$ cat config.mk
export PLATFORM = ihp-sg13g2
export DESIGN_NAME = l1_cache_dm
export DESIGN_NICKNAME = d
export VERILOG_FILES = /design/src/rtl/l1_cache_dm.sv
export SDC_FILE = /design/constraint.sdc
export NUM_CORES = 1
export LEC_CHECK = 0
export BUFFER_PORTS_ARGS = -buffer_cell sg13g2_buf_2
export CAP_MARGIN = 15
export CORE_UTILIZATION = 59
export CTS_CLUSTER_DIAMETER = 100
export CTS_CLUSTER_SIZE = 8
export DETAILED_ROUTE_END_ITERATION = 8
export PLACE_DENSITY = 0.92
export SLEW_MARGIN = 15
export SYNTH_ARGS = -nofsm -noshare
export SYNTH_HDL_FRONTEND = slang
export SYNTH_SLANG_ARGS = --single-unit
$ cat constraint.sdc
create_clock -name clk -period 2.3 [get_ports clk]
set_input_delay 0.23 -clock clk [delete_from_list [all_inputs] [get_ports clk]]
set_output_delay 0.23 -clock clk [all_outputs]
set_load 0.01 [all_outputs]
$ cat src/rtl/l1_cache_dm.sv
// Direct-mapped, write-back, write-allocate L1 cache with 128-bit lines.
// The CPU-side wishbone slave is served from the local arrays; misses go to the memory-side master.
module l1_cache_dm #(
   parameter int unsigned SETS = 8
) (
   input  logic         clk,
   input  logic         rst,
   input  logic [11:0]  cpu_adr,
   input  logic [127:0] cpu_dat_m,
   output logic [127:0] cpu_dat_s,
   input  logic [15:0]  cpu_sel,
   input  logic         cpu_we,
   input  logic         cpu_cyc,
   input  logic         cpu_stb,
   output logic         cpu_ack,
   output logic [11:0]  mem_adr,
   output logic [127:0] mem_dat_m,
   input  logic [127:0] mem_dat_s,
   output logic [15:0]  mem_sel,
   output logic         mem_we,
   output logic         mem_cyc,
   output logic         mem_stb,
   input  logic         mem_ack,
   input  logic         mem_rty
);

   localparam int unsigned IDX = $clog2(SETS);
   localparam int unsigned TAG = 12 - IDX;

   localparam logic [1:0] StIdle = 2'd0;
   localparam logic [1:0] StResp = 2'd1;
   localparam logic [1:0] StWb   = 2'd2;
   localparam logic [1:0] StFill = 2'd3;

   logic [127:0]    data_q [SETS];
   logic [TAG-1:0]  tag_q  [SETS];
   logic [SETS-1:0] valid_q, valid_d;
   logic [SETS-1:0] dirty_q, dirty_d;
   logic [1:0]      state_q, state_d;
   logic            rty_q, rty_d;
   logic [127:0]    cpu_dat_s_q, cpu_dat_s_d;

   logic [IDX-1:0]  idx;
   logic [TAG-1:0]  adr_tag;
   logic [127:0]    line;
   logic [127:0]    merged;
   logic            req;
   logic            hit;
   logic            data_we;
   logic            tag_we;
   logic [127:0]    data_wdat;

   assign idx     = cpu_adr[IDX-1:0];
   assign adr_tag = cpu_adr[11:IDX];
   assign line    = data_q[idx];
   assign req     = cpu_cyc & cpu_stb;
   assign hit     = req & valid_q[idx] & (tag_q[idx] == adr_tag);

   always_comb begin
      merged = line;
      for (int unsigned i = 0; i < 16; i++) begin
         if (cpu_sel[i]) merged[8*i +: 8] = cpu_dat_m[8*i +: 8];
      end
   end

   always_comb begin
      state_d     = state_q;
      rty_d       = 1'b0;
      valid_d     = valid_q;
      dirty_d     = dirty_q;
      cpu_dat_s_d = cpu_dat_s_q;
      data_we     = 1'b0;
      tag_we      = 1'b0;
      data_wdat   = merged;
      unique case (state_q)
         StIdle: begin
            if (hit) begin
               state_d = StResp;
               if (cpu_we) begin
                  data_we      = 1'b1;
                  dirty_d[idx] = 1'b1;
               end else begin
                  cpu_dat_s_d = line;
               end
            end else if (req) begin
               state_d = (valid_q[idx] && dirty_q[idx]) ? StWb : StFill;
            end
         end
         StResp: state_d = StIdle;
         StWb: begin
            // While rty_q is set the strobe is low, so responses are not expected
            if (!rty_q) begin
               if (mem_ack) begin
                  dirty_d[idx] = 1'b0;
                  state_d      = StFill;
               end else if (mem_rty) begin
                  rty_d = 1'b1;
               end
            end
         end
         StFill: begin
            if (!rty_q) begin
               if (mem_ack) begin
                  data_we      = 1'b1;
                  tag_we       = 1'b1;
                  data_wdat    = mem_dat_s;
                  valid_d[idx] = 1'b1;
                  dirty_d[idx] = 1'b0;
                  state_d      = StIdle;
               end else if (mem_rty) begin
                  rty_d = 1'b1;
               end
            end
         end
         default: state_d = StIdle;
      endcase
   end

   always_ff @(posedge clk) begin
      if (rst) begin
         state_q     <= StIdle;
         rty_q       <= 1'b0;
         valid_q     <= '0;
         dirty_q     <= '0;
         cpu_dat_s_q <= '0;
      end else begin
         state_q     <= state_d;
         rty_q       <= rty_d;
         valid_q     <= valid_d;
         dirty_q     <= dirty_d;
         cpu_dat_s_q <= cpu_dat_s_d;
      end
   end

   // Array contents need no reset; valid_q guards them
   always_ff @(posedge clk) begin
      if (!rst && data_we) data_q[idx] <= data_wdat;
      if (!rst && tag_we)  tag_q[idx]  <= adr_tag;
   end

   always_comb begin
      cpu_ack   = (state_q == StResp);
      cpu_dat_s = cpu_dat_s_q;
      mem_stb   = ((state_q == StWb) || (state_q == StFill)) && !rty_q;
      mem_cyc   = mem_stb;
      mem_we    = mem_stb && (state_q == StWb);
      mem_sel   = mem_stb ? 16'hFFFF : 16'h0000;
      mem_adr   = 12'h000;
      mem_dat_m = '0;
      if (state_q == StWb) begin
         mem_adr   = {tag_q[idx], idx};
         mem_dat_m = line;
      end else if (state_q == StFill) begin
         mem_adr = cpu_adr;
      end
   end

endmodule

$ cat ihp-sg13g2_excerpts/config.mk
# Some lines of ihp-sg13g2/config.mk
# A value set with ?= is a default, which the design's own settings replace.
export DONT_USE_CELLS += \
sg13g2_lgcp_1 \
sg13g2_sighold \
sg13g2_slgcp_1 \
sg13g2_dfrbp_2
export IO_PLACER_V ?= Metal2
export IO_PLACER_H ?= Metal3
export CORE_MARGIN ?= 17.5
export PLACE_DENSITY ?= 0.65
export MIN_ROUTING_LAYER    ?= Metal2
export MAX_ROUTING_LAYER    ?= Metal5
$ cat ihp-sg13g2_excerpts/tech.lef
# Some lines of ihp-sg13g2/lef/sg13g2_tech.lef
LAYER Metal1
  TYPE ROUTING ;
  DIRECTION HORIZONTAL ;
  PITCH 0.42 ;
  WIDTH 0.16 ;
END Metal1
LAYER Metal2
  TYPE ROUTING ;
  DIRECTION VERTICAL ;
  PITCH 0.48 ;
  WIDTH 0.20 ;
END Metal2
LAYER Metal3
  TYPE ROUTING ;
  DIRECTION HORIZONTAL ;
  PITCH 0.42 ;
  WIDTH 0.20 ;
END Metal3
LAYER Metal4
  TYPE ROUTING ;
  DIRECTION VERTICAL ;
  PITCH 0.48 ;
  WIDTH 0.20 ;
END Metal4
LAYER Metal5
  TYPE ROUTING ;
  DIRECTION HORIZONTAL ;
  PITCH 0.42 ;
  WIDTH 0.20 ;
END Metal5
# Some lines of ihp-sg13g2/lef/sg13g2_stdcell.lef
SITE CoreSite
  CLASS CORE ;
  SIZE 0.48 BY 3.78 ;
END CoreSite
$ cat ihp-sg13g2_excerpts/setRC.tcl
# Some lines of ihp-sg13g2/setRC.tcl
# Resistance in kohm and capacitance in pF, per um of wire. Final timing uses extracted values instead.
set_layer_rc -layer Metal2 -resistance 2.53519E-03 -capacitance 1.69121E-04
set_layer_rc -layer Metal3 -resistance 1.54329E-03 -capacitance 1.82832E-04
set_layer_rc -layer Metal4 -resistance 6.31424E-04 -capacitance 1.66454E-04
set_layer_rc -layer Metal5 -resistance 6.84051E-04 -capacitance 8.57431E-05
set_wire_rc -signal -resistance 2.07259E-03 -capacitance 1.73072E-04
set_wire_rc -clock -resistance 2.48603E-03 -capacitance 1.44812E-04
$ cat ihp-sg13g2_excerpts/cells.lib
/* Parts of the Liberty data used for synthesis and timing (excerpt, values as in the source). It
   holds, for a selection of cell families, the type with the most total area after synthesis (run
   1). Some cells of the worst setup path after synthesis (run 1) are included. Some of that path's
   arcs have their delay table, in full. Further tables are examples, with their first few index
   points only. Other cells, attributes and tables are omitted. */
/* ihp-sg13g2/lib/sg13g2_stdcell_typ_1p20V_25C.lib */
library (sg13g2_stdcell_typ_1p20V_25C) {
  delay_model : table_lookup;
  capacitive_load_unit (1,pf);
  leakage_power_unit : "1pW";
  time_unit : "1ns";
  voltage_unit : "1V";
  input_threshold_pct_fall : 50;
  input_threshold_pct_rise : 50;
  nom_temperature : 25;
  nom_voltage : 1.2;
  output_threshold_pct_fall : 50;
  output_threshold_pct_rise : 50;
  slew_lower_threshold_pct_fall : 20;
  slew_lower_threshold_pct_rise : 20;
  slew_upper_threshold_pct_fall : 80;
  slew_upper_threshold_pct_rise : 80;
  operating_conditions (sg13g2_stdcell_typ_1p20V_25C) {
    process : 1;
    temperature : 25;
    voltage : 1.2;
  }
  lu_table_template (TIMING_DELAY_7x7ds1) {
    variable_1 : input_net_transition;
    variable_2 : total_output_net_capacitance;
  }
  power_lut_template (passive_POWER_7x1ds1) {
    variable_1 : input_transition_time;
  }
  cell (sg13g2_a22oi_1) {
    area : 10.8486;
    cell_leakage_power : 138.865;
    pin (Y) {
      direction : "output";
      function : "!((A1*A2)+(B1*B2))";
    }
    pin (A1) {
      direction : "input";
      capacitance : 0.00310361;
    }
    pin (A2) {
      direction : "input";
      capacitance : 0.00309569;
    }
    pin (B1) {
      direction : "input";
      capacitance : 0.00303787;
    }
    pin (B2) {
      direction : "input";
      capacitance : 0.00301539;
    }
  }
  cell (sg13g2_buf_1) {
    area : 7.2576;
    cell_leakage_power : 110.317;
    pin (X) {
      direction : "output";
      function : "A";
    }
    pin (A) {
      direction : "input";
      capacitance : 0.00226339;
    }
  }
  cell (sg13g2_dfrbpq_1) {
    area : 48.9888;
    cell_leakage_power : 510.516;
    pin (Q) {
      direction : "output";
      function : "IQ";
    }
    pin (CLK) {
      direction : "input";
      capacitance : 0.00276968;
      internal_power () {
        rise_power (passive_POWER_7x1ds1) {
          index_1 ("0.0186, 0.0966");
          values ( \
            "0.0110468, 0.0106605" \
          );
        }
      }
    }
    pin (D) {
      direction : "input";
      capacitance : 0.00141962;
    }
    pin (RESET_B) {
      direction : "input";
      capacitance : 0.00508666;
    }
    ff (IQ,IQN) {
      clear : "RESET_B'";
      clocked_on : "CLK";
      next_state : "D";
    }
  }
  cell (sg13g2_mux4_1) {
    area : 38.1024;
    pin (X) {
      direction : "output";
      function : "(A0*(!S0*!S1))+(A1*(S0*!S1))+(A2*(!S0*S1))+(A3*(S0*S1))";
      timing () {
        related_pin : "A0";
        timing_sense : positive_unate;
        timing_type : combinational;
        cell_fall (TIMING_DELAY_7x7ds1) {
          index_1 ("0.0186, 0.0966, 0.174, 0.3294, 0.6408, 1.263, 2.5074");
          index_2 ("0.001, 0.0234, 0.039, 0.0648, 0.108, 0.18, 0.3");
          values ( \
            "0.160107, 0.239196, 0.27888, 0.338862, 0.435718, 0.595361, 0.860521", \
            "0.191998, 0.271473, 0.310727, 0.371028, 0.467848, 0.627889, 0.89278", \
            "0.216852, 0.296916, 0.336302, 0.396654, 0.493608, 0.653345, 0.920447", \
            "0.257202, 0.339716, 0.37964, 0.440488, 0.537758, 0.697489, 0.962998", \
            "0.316184, 0.404079, 0.445711, 0.507291, 0.604985, 0.765144, 1.03061", \
            "0.394519, 0.49329, 0.537469, 0.601333, 0.699728, 0.859713, 1.12546", \
            "0.494955, 0.611746, 0.660329, 0.728932, 0.831233, 0.99216, 1.25803" \
          );
        }
      }
    }
    pin (A0) {
      direction : "input";
      capacitance : 0.0027824;
    }
    pin (A1) {
      direction : "input";
      capacitance : 0.00275974;
    }
    pin (A2) {
      direction : "input";
      capacitance : 0.00278105;
    }
    pin (A3) {
      direction : "input";
      capacitance : 0.00284281;
    }
    pin (S0) {
      direction : "input";
      capacitance : 0.00824878;
    }
    pin (S1) {
      direction : "input";
      capacitance : 0.00501805;
    }
  }
  cell (sg13g2_nand3_1) {
    area : 9.072;
    cell_leakage_power : 87.1848;
    pin (Y) {
      direction : "output";
      function : "!(A*B*C)";
      timing () {
        related_pin : "A";
        timing_sense : negative_unate;
        timing_type : combinational;
        cell_fall (TIMING_DELAY_7x7ds1) {
          index_1 ("0.0186, 0.0966, 0.174, 0.3294, 0.6408, 1.263, 2.5074");
          index_2 ("0.001, 0.0234, 0.039, 0.0648, 0.108, 0.18, 0.3");
          values ( \
            "0.0439296, 0.180243, 0.273306, 0.426913, 0.684112, 1.11264, 1.82685", \
            "0.0694206, 0.217081, 0.310674, 0.464647, 0.722055, 1.15111, 1.86538", \
            "0.0856332, 0.252329, 0.347774, 0.502035, 0.759518, 1.18809, 1.90242", \
            "0.108146, 0.311207, 0.416124, 0.575859, 0.834069, 1.2623, 1.97746", \
            "0.140848, 0.401689, 0.527262, 0.708536, 0.98259, 1.41476, 2.12781", \
            "0.187646, 0.531913, 0.692326, 0.915855, 1.23504, 1.70455, 2.43509", \
            "0.254861, 0.712685, 0.926169, 1.21319, 1.61689, 2.17871, 2.99382" \
          );
        }
      }
    }
    pin (A) {
      direction : "input";
      capacitance : 0.00287977;
    }
    pin (B) {
      direction : "input";
      capacitance : 0.00300949;
    }
    pin (C) {
      direction : "input";
      capacitance : 0.00297917;
    }
  }
  cell (sg13g2_nor4_2) {
    area : 21.7728;
    pin (Y) {
      direction : "output";
      function : "!(A+B+C+D)";
      timing () {
        related_pin : "A";
        timing_sense : negative_unate;
        timing_type : combinational;
        cell_rise (TIMING_DELAY_7x7ds1) {
          index_1 ("0.0186, 0.0966, 0.174, 0.3294, 0.6408, 1.263, 2.5074");
          index_2 ("0.001, 0.0468, 0.078, 0.1296, 0.216, 0.36, 0.6");
          values ( \
            "0.111204, 0.386114, 0.570494, 0.875226, 1.38517, 2.23498, 3.65122", \
            "0.13666, 0.41212, 0.597162, 0.9026, 1.41326, 2.26325, 3.67965", \
            "0.153314, 0.431654, 0.616906, 0.92241, 1.43355, 2.28362, 3.69974", \
            "0.175937, 0.465974, 0.651832, 0.95763, 1.47227, 2.31937, 3.73643", \
            "0.202236, 0.523651, 0.715443, 1.02435, 1.53574, 2.3867, 3.80406", \
            "0.226634, 0.61119, 0.819002, 1.14323, 1.66535, 2.51877, 3.93516", \
            "0.251214, 0.738489, 0.981652, 1.3404, 1.89618, 2.77534, 4.20275" \
          );
        }
      }
    }
    pin (A) {
      direction : "input";
      capacitance : 0.00575888;
    }
    pin (B) {
      direction : "input";
      capacitance : 0.00571716;
    }
    pin (C) {
      direction : "input";
      capacitance : 0.00567206;
    }
    pin (D) {
      direction : "input";
      capacitance : 0.00553397;
    }
  }
}
## Yosys cells after proc, flatten, opt, wreduce, memory -nomap -nowiden

Memories as Yosys holds them, arrays and structs flattened.
Index checks and enable logic that the tools add are counted.

| word-level totals | value |
|---|---|
| memories kept | 2 |
| output and inout port bits | 288 |
| bits in writable memories | 1,096 |
| register bits after elaboration | 147 |
| logic and storage cells | 102 |
| input bits | 291 |

| operators by class | value |
|---|---|
| equal/unequal tests | 13 |
| reductions and logical operators | 17 |
| order comparisons | 2 |
| muxes and demuxes | 53 |
| bitwise logic cells | 10 |

Memory list:

| memory | depth | width | rd ports | clocked after Yosys merged registers in | wr ports | line | source |
|---|---|---|---|---|---|---|---|
| data_q | 8 | 128 | 1 | 0 | 1 | 35 | `logic [127:0] data_q [SETS];` |
| tag_q | 8 | 9 | 1 | 0 | 1 | 36 | `logic [TAG-1:0] tag_q [SETS];` |

Operator list:

| kind | count |
|---|---|
| $mux W128 | 4 |
| $mux W8 | 20 |
| $mux W12 | 2 |
| $mux W16 | 1 |
| $or A8 B8 Y8 | 2 |
| $pmux W8 S2 | 1 |
| $mux W1 | 14 |
| $ne A2 B2 Y1 const B | 7 |
| $mux W2 | 6 |
| $reduce_and A5 Y1 | 2 |
| $eq A9 B9 Y1 | 1 |
| $and A8 B8 Y8 | 1 |
| $not A8 Y8 | 1 |
| $pmux W2 S4 | 1 |
| $bmux W1 S3 | 2 |
| $logic_and A1 B1 Y1 | 6 |
| $reduce_and A3 Y1 | 2 |
| $eq A2 B2 Y1 const B | 2 |
| $lt A3 B4 Y1 const B | 1 |
| $reduce_or A4 Y1 | 1 |
| $and A1 B1 Y1 | 3 |
| $demux W1 S3 | 1 |
| $ge A3 B1 Y1 const B | 1 |
| $ne A3 B3 Y1 const B | 1 |
| other kinds (9) | 12 |

## Logic depth before layout (Yosys ltp)

Gate-level depths: netlist (run 1).

| logic depth | value |
|---|---|
| depth in word-level cells | 9 |
| gate-level depth with buffers | 16 |
| mapped depth without buffers | 8 |

## Worst setup path after synthesis (run 1)

No wires, ideal clock.

| timing path | value |
|---|---|
| path kind | input to register |
| start | input port cpu_adr[0] |
| end | memory data_q[0][7] |
| arrival | 1.828 ns |
| stages | 15 |
| required time | 2.180 ns |
| path buffers | 7 |
| setup slack | 0.352 ns |
| library setup time | 0.120 ns |
| cell sequence | buf_16 -> buf_16 -> mux2_1 -> mux4_1 -> nand3b_1 -> xor2_1 -> nor4_2 -> buf_8 -> and3_2 -> buf_8 -> buf_16 -> buf_16 -> buf_16 -> nand3_1 -> nand3_1 |

| on the way | value |
|---|---|
| longest elaborated chain between the ends | 9 |
| elaborated cells between the ends (all ways) | 16 |
| classes of those cells | 1 x eq/ne; 10 x mux; 2 x bitwise; 1 x reduce/logical; 2 x memory |

Ends and longest elaborated chain:

| what | line | source |
|---|---|---|
| start: declaration | 8 | `input logic [11:0] cpu_adr,` |
| branches (longest 9 deep; another with $mem_v2 Z8 W9) | - |  |
| end: declaration | 35 |  |

Several ways; the timed one is not identified. The select of a mux whose other input is x is not followed.

## Worst setup path after layout (run 1)

| timing path | value |
|---|---|
| start | memory tag_q[5][1] (netlist name) |
| end | register cpu_dat_s_q[125], in the netlist cpu_dat_s[125] |

| on the way | value |
|---|---|
| longest elaborated chain between the ends | 4 |

Ends and longest elaborated chain:

| what | line | source |
|---|---|---|
| start: declaration | 36 |  |
| $mem_v2 Z8 W9 | - |  |
| $eq A9 B9 Y1 | 57 | `assign hit = req & valid_q[idx] & (tag_q[idx] == adr_tag);` |
| $and A1 B1 Y1 | 57 |  |
| $reduce_and A3 Y1 (no line) | - |  |
| end signal: assignment | 131 | `cpu_dat_s_q <= cpu_dat_s_d;` |
| end: declaration | 41 | `logic [127:0] cpu_dat_s_q, cpu_dat_s_d;` |

No other way between the ends.
A chain may end at the register's enable or synchronous reset.

## The excerpt's cells in the synthesized netlist (run 1)

Cells by type:

| library cell | count | total area (µm²) |
|---|---|---|
| dfrbpq_1 | 1,243 | 60,893.1 |
| nand3_1 | 2,711 | 24,594.2 |
| a22oi_1 | 367 | 3,981.4 |
| buf_1 | 543 | 3,940.9 |
| mux4_1 | 103 | 3,924.5 |
| nor4_2 | 1 | 21.8 |
| types not in the excerpt (32) | 3,515 | 37,989.9 |
| total | 8,483 | 135,345.8 |

## Worst setup path after synthesis (run 1), arc by arc

No wires, ideal clock.

| launch | value |
|---|---|
| path kind | input to register |
| input arrival | 0.2300 ns |

Arc by arc:

| library cell | timing arc | transitions | input transition (ns) | fanout | output load (pF) | arc delay (ns) |
|---|---|---|---|---|---|---|
| buf_16 | A to X | rise to rise | 0.0000 | 8 | 0.0450 | 0.0557 |
| buf_16 | A to X | rise to rise | 0.0243 | 10 | 0.0496 | 0.0684 |
| mux2_1 | S to X | rise to fall | 0.0265 | 1 | 0.0027 | 0.1471 |
| mux4_1 | A0 to X | fall to fall | 0.0347 | 1 | 0.0022 | 0.1709 |
| nand3b_1 | A_N to Y | fall to fall | 0.0361 | 2 | 0.0081 | 0.1267 |
| xor2_1 | B to X | fall to fall | 0.0941 | 2 | 0.0086 | 0.1324 |
| nor4_2 | A to Y | fall to rise | 0.0815 | 1 | 0.0087 | 0.1781 |
| buf_8 | A to X | rise to rise | 0.1375 | 10 | 0.0308 | 0.1187 |
| and3_2 | C to X | rise to rise | 0.0341 | 1 | 0.0087 | 0.1459 |
| buf_8 | A to X | rise to rise | 0.0449 | 5 | 0.0608 | 0.0922 |
| buf_16 | A to X | rise to rise | 0.0442 | 7 | 0.1214 | 0.0923 |
| buf_16 | A to X | rise to rise | 0.0447 | 7 | 0.1214 | 0.0925 |
| buf_16 | A to X | rise to rise | 0.0447 | 10 | 0.0292 | 0.0742 |
| nand3_1 | A to Y | rise to fall | 0.0225 | 1 | 0.0029 | 0.0565 |
| nand3_1 | C to Y | fall to rise | 0.0550 | 1 | 0.0014 | 0.0469 |

| end of the path | value |
|---|---|
| arrival | 1.8284 ns |
| required time | 2.1801 ns |
| setup slack | 0.3517 ns |

==> impl_results.md, run 1 <==
* CP delay by family, top: simple AND/OR/NAND/NOR gates
* Via/cell ratio at approximately 8.5
* Pint at 44,530 uW
* DR DRC count at 0
* Max-fanout violation count at 1
* Worst hold path type: in2reg
* Setup slack after layout at -263.6 ps
* Synth Instances at roughly 8,500
* Post-synth top area share at between 40 and 50%
* Max_cap viols at 0
* Die width at 514.0 um
* Crit-path slowest cell: and4_2
* Fillers at approximately 8,100
* Final Hold Fails at 0
* Final core utilization at 73.25%
* Skew-Pair Late Insertion Delay at ~450 ps
* Share of cells above drive strength 1 at between 10% and 20%
* CTS Sinks at 1,243
* Mapped Area at 135,400 um2
* DP Wirelength at 352,900 um
* PD cells at roughly 330 nW/um2
* Gr ovfl total at 0
* Routed Wire Length at between 500,000 and 600,000 um
* Crit-path max FO at 8
* Worst Setup End Kind: flip-flop
* Initial Util at between 50% and 60%
* Die area at roughly 260,000 um2
* Max rail drop VDD at 0.008886 V
* DRT antenna net count at 0
* Core area at between 200,000 and 250,000 um2
* Nets at approximately 12,000
* GP Congestion at slightly above 0.6
* DR WL/cell at 51.17 um
* Total power at about 55,000 uW
* Clk pwr share at between 30% and 40%
* Largest area contributor in the netlist: dfrbpq_1
* Worst Path Required at around 2600 ps
* Area Growth Syn to Fin at 23.34%
* Vias at around 97,000
* H-Tree Depth at 5
* CP Cell Sequence: mux2_1 > mux4_1 > nand3b_1 > xor2_1 > buf_1 > a21oi_1 > and4_2 > buf_8 > buf_8 > buf_1 > a21oi_1 > nor3_1
* Initial antenna violation count at 4
* DR iter-0 viols at 16,980
* Post-synthesis area per instance at 15.96 um2
* Final min period at between 2000 and 3000 ps
* Critical path's largest stage delay at approximately 300 ps
* Static Leak at 5.434 uW
* Commonest non-fill, non-tap cell in the layout: nand3_1
* Final number of setup-violating endpoints at a little over 1,000
* Most frequent cells in the layout: 2,711 x nand3_1, 1,243 x tiehi, 1,240 x dfrbpq_1
* Dominant synthesized flop cell: dfrbpq_1
* Global-route wire length before repair at 767,900 um
* Sequential share of power at a little over half
* Drt pass-1 iters at 9
* Global-route total usage across every layer at 25.81%
* Fin crit share at 111.5%
* Vias in the first global route at ~86,000
* Crit Path Category: reg2reg
* IO Count at ~580
* Clock slew at reported path FFs at 30 ps
* Switching share of power at between 10% and 20%
* Worst Tran Pin Value at approximately 470 ps
* Number of port buffers at around 580
* Slew Limit Fails at 0
* Cell row count at between 100 and 150
* Sw Pwr at ~11,000 uW
* Max Fclk at around 400 MHz
* Die Y at between 500 and 600 um
* Top post-synthesis cells by area: dfrbpq_1 45%, nand3_1 18%, nand2_1 6.3%, a22oi_1 2.9%, buf_1 2.9%
* Fin cells at ~11,000
* Register area share after synthesis at roughly 45%
* Placed Cells at between 10,000 and 15,000
* Register bit count reported by yosys at about 1,200
* Post-Place Worst Slack at -334.9 ps
* Layout Skew at between 20 and 25 ps
* N_taps at 0
* Comb power frac at under 10%
* Status: finished with violations
* Buf/Inv on CP at 4
* Root Driver: buf_16
* TritonCTS buffer count at around 210
* Startpoint Class: flip-flop
* Synth warn at 1
* CTS tree: built
* Slew Limit Headroom at between 80% and 90%
* RSZ-0062 raised after global routing: yes
* Failing checks: fanout limit, setup timing
* Cell variety after synth at 38
* Fin Setup TNS at -74,740 ps
* Largest net degree at the start of global routing at 17
* WP data arrival at 2830 ps
* Clock Path Buffers at 4
-- path summary, 6_finish.rpt --
kind                  startpoint  cells after the start  slack, ps              to
setup / recovery     tag_q[5][1]                     12       -260  cpu_dat_s[125]
hold / removal    mem_dat_s[121]                      3         80  data_q[5][121]
setup reg to reg     tag_q[5][1]                     12       -260  cpu_dat_s[125]
hold reg to reg    cpu_dat_s[96]                      2        290   cpu_dat_s[96]
-- routing by layer --
layer   global-route usage [%]  vias up  wire length (um)
Metal3                   32.94    15790            194800
Metal1                       -    35530                 -
Metal2                   55.99    42510            199600
Metal5                  0.7756        -             19840
Metal4                   17.31     2935            165800
-- stage by stage --
stage | instance area [um2] | hold WS [ps]
2_1_floorplan | 144400 | 260.5
3_3_place_gp | 154600 | 271.0
3_5_place_dp | 154600 | 280.6
4_1_cts | 166200 | 0.9394
5_1_grt | 167000 | -16.60
6_report | 167000 | 78.72
-- tightest hold or removal path, stage by stage --
cell and delay [ps]:
buf_2 130, nand2_1 60, nand3_1 60
-- synthesized netlist by cell type (all sizes together) (13+ instances only) --
cell type  instances
nand3           2711
dfrbpq          1243
buf             1195
nand2           1177
nor2             492
a22oi            367
a21oi            258
a221oi           200
mux2             198
nor3             138
and3             122
mux4             103
and2              75
o21ai             62
inv               43
nor2b             24
a21o              23
nand4             13
or2               13
-- registers in the layout, summed over array words and instances, names as in the netlist --
register and cells:
rty_q 1, cpu_dat_s 128, tag_q 72, dirty_q 8, data_q 1024, state_q 2
valid_q 8
-- logic make-up after synthesis --
family                 count (synthesis)  share of synthesized area (%)
AO/OA/AOI/OAI                        910                          7.447
multiplexers                         301                          5.554
XOR/XNOR                               7                        0.07507
AND/OR/NAND/NOR                     4783                          30.21
buffers and inverters               1238                          11.71
other                                  1                       0.005362
flip-flops                          1243                          44.99
-- power by group through the flow --
| stage | Sequential [uW] | Clock (uW) | Combinational [uW] |
|---|---|---|---|
| 3_3_place_gp | 30300 | 0 | 2990 |
| 6_report | 30200 | 21100 | 3900 |
| 2_1_floorplan | 30300 | 0 | 1870 |
| 3_5_place_dp | 30400 | 0 | 3090 |
| 5_1_grt | 30200 | 21400 | 3930 |
| 4_1_cts | 30200 | 20400 | 3370 |
-- timing repair --
| item | 4_1_cts | 5_1_grt |
|---|---|---|
| resized for setup | 85 | 133 |
| gates cloned | 0 | 0 |
| setup endpoints to repair | 245 | 796 |
| setup buffers | 17 | 29 |
| pin swaps | 7 | 18 |
| hold buffers | 99 | 2 |
| endpoints found under the hold margin | 486 | 2 |
-- final cells by class --
| class | count | area (um2) | area share [%] |
|---|---|---|---|
| diodes | 1 | 5.443 | 0.003260 |
| tie cells | 1243 | 9021 | 5.403 |
| multi-input cells | 6001 | 58740 | 35.18 |
| clock buffers | 212 | 9551 | 5.721 |
| clock inverters | 2 | 14.52 | 0.008694 |
| flip-flops and latches | 1243 | 60900 | 36.48 |
| inverters | 43 | 248.6 | 0.1489 |
| repair buffers | 2590 | 28480 | 17.06 |
Note: power is estimated with default switching activity, not from simulation.
==> run 2: changes to the inputs <==
--- a/config.mk
+++ b/config.mk
@@ -7,11 +7,13 @@
 export LEC_CHECK = 0
 export BUFFER_PORTS_ARGS = -buffer_cell sg13g2_buf_2
 export CAP_MARGIN = 15
-export CORE_UTILIZATION = 59
+export CELL_PAD_IN_SITES_DETAIL_PLACEMENT = 1
+export CELL_PAD_IN_SITES_GLOBAL_PLACEMENT = 1
+export CORE_UTILIZATION = 49
 export CTS_CLUSTER_DIAMETER = 100
 export CTS_CLUSTER_SIZE = 8
 export DETAILED_ROUTE_END_ITERATION = 8
-export PLACE_DENSITY = 0.92
+export PLACE_DENSITY = 0.94
 export SLEW_MARGIN = 15
 export SYNTH_ARGS = -nofsm -noshare
 export SYNTH_HDL_FRONTEND = slang
==> run 2 against run 1 <==
The flow still finishes with violations (fanout limit, setup timing). Sequential power is essentially flat. Combinational power grew 15%. Die area grew 19%. Sequential share of layout area shrank 2.2 points. Critical path depth grew 4. Global-route usage grew 0.77 points. Setup slack lost 170 ps. Largest power group unchanged.
==> impl_results.md, run 2 (synthesis results as in run 1) <==
* Routed Wire Length at between 700,000 and 800,000 um
* Cell row count at 138
* RSZ-0062 raised after global routing: yes
* Commonest non-fill, non-tap cell in the layout: nand3_1
* Wire length on Metal4 at between 200,000 and 250,000 um
* Hold depth at 5
* Crit Path Category: reg2reg
* Slew Limit Headroom at 72.27%
* Nets at approximately 12,000
* WL Metal2 at between 200,000 and 300,000 um
* Placed Area at around 160,000 um2
* Worst Tran Pin Value at 695.2 ps
* Root Driver: buf_16
* Number of port buffers at 578
* DR WL/cell at approximately 66 um
* PD cells at ~320 nW/um2
* Clock slew at reported path FFs at 30 ps
* Worst Setup End Kind: flip-flop
* Final min period at 2731 ps
* Static Leak at between 6 and 7 uW
* Worst hold path type: in2reg
* Gr ovfl total at 0
* Core area at 273,900 um2
* Vias in the first global route at approximately 90,000
* Drt pass-1 iters at 5
* Fillers at roughly 17,000
* N_taps at 0
* Max-fanout violation count at 1
* Share of cells above drive strength 1 at between 15 and 20%
* DRT antenna net count at 0
* GP Congestion at between 0.6 and 0.7
* Max reg flops at slightly above 1,000
* DR DRC count at 0
* Status: finished with violations
* Final number of setup-violating endpoints at about 1,200
* Failing checks: fanout limit, setup timing
* Post-Place Worst Slack at -680.9 ps
* Startpoint Class: flip-flop
* TritonCTS buffer count at ~200
* Area Growth Syn to Fin at 31.45%
* Die width at around 560 um
* IO Count at approximately 580
* Initial Util at ~50%
* Max_cap viols at 0
* CTS Sinks at between 1,000 and 1,500
* Initial antenna violation count at 4
* Layout Skew at 93.80 ps
* Skew-Pair Late Insertion Delay at around 510 ps
* Fin crit share at 118.7%
* Global-route total usage across every layer at a little over a quarter
* Clock Path Buffers at 4
* Die area at 314,300 um2
* WP data arrival at 2950 ps
* Finished Cell Area at around 180,000 um2
* Metal3 Wirelength at around 250,000 um
* Crit-path max FO at 8
* Reg with most FFs: data_q
* DR iter-0 viols at 18,410
* Max Fclk at 366.2 MHz
* Final Hold Slack at 145.8 ps
* Final Hold Fails at 0
* H-Tree Depth at 5
* Max rail drop VDD at 0.01022 V
* Slew Limit Fails at 0
* Vias at about 100k
* Worst Path Required at around 2500 ps
* Total power at between 50,000 and 60,000 uW
* DP Wirelength at between 400,000 and 500,000 um
* Die Y at 560.6 um
* R2R depth at 16
* Global-route wire length before repair at between 900,000 and 1,000,000 um
* Setup slack after layout at -430.5 ps
* CTS tree: built
* Via/cell ratio at around 9
* Largest net degree at the start of global routing at 17
* Most frequent cells in the layout: 2,711 x nand3_1, 1,243 x tiehi, 1,235 x dfrbpq_1
-- run 2: cell count changes in the layout (fill, tap and decap cells not counted), moves of 15 or more --
cell / change
buf_16: +199
buf_8: +46
buf_4: +63
nand2_1: -15
dlygate4sd3_1: +31
buf_2: -39
nand2_2: +15
buf_1: -58
-- run 2: critical path: stages, from the launching register on --
cell	delay, ps
dfrbpq_2	200
mux2_1	160
mux4_1	280
nand3b_1	130
buf_4	100
xor2_1	130
nor4_2	230
buf_8	150
buf_16	70
buf_16	70
nand4_1	130
buf_2	160
buf_8	110
buf_16	90
buf_16	70
nand3_1	70
nand3_1	280
-- run 2: cell type report --
type                    count  area (um2)  share of cell area [%]
diodes                      1       5.443                0.003059
clock buffers             210        9504                   5.342
clock inverters             2       10.89                0.006119
inverters                  43       243.1                  0.1366
multi-input cells        6001       58950                   33.13
flip-flops and latches   1243       60910                   34.23
tie cells                1243        9021                   5.070
repair buffers           2834       39280                   22.08
-- run 2: final timing paths --
kind / end / slack [ps] / from
hold reg to reg: cpu_dat_s[65] / 300 / cpu_dat_s[65]
setup reg to reg: data_q[2][50] / -430 / tag_q[2][1]
hold / removal: state_q[1] / 150 / cpu_stb
setup / recovery: data_q[2][50] / -430 / tag_q[2][1]
-- run 2: report_power, final --
part	internal [uW]	switching, uW
clock network	13300	8660
logic	1340	3130
registers	29900	307
total	44600	12100
-- run 2: routing by layer --
layer | track usage, % | share of wire, % | vias up
Metal5 | 0.4343 | 1.5 | -
Metal4 | 16.47 | 28 | 1830
Metal3 | 33.15 | 33 | 17170
Metal2 | 60.23 | 37 | 49120
Metal1 | - | - | 35990
-- run 2: what timing repair did --
item / 4_1_cts / 5_1_grt
pin swaps: 48 / 360
endpoints found under the hold margin: 782 / 1
gates resized for setup: 242 / 677
setup buffers: 46 / 168
setup endpoints to repair: 797 / 1166
hold buffers: 131 / 1
-- run 2: metrics by stage --
| step | cells | TNS (ps) | util (%) |
|---|---|---|---|
| floorplan | 9725 | 0 | - |
| global placement | 11020 | -235500 | 57.02 |
| detailed placement | 11040 | -455070 | 57.06 |
| CTS | 11420 | -83.66 | 61.85 |
| global route | 11580 | -365520 | 64.95 |
| finish | 11580 | -213860 | 64.95 |
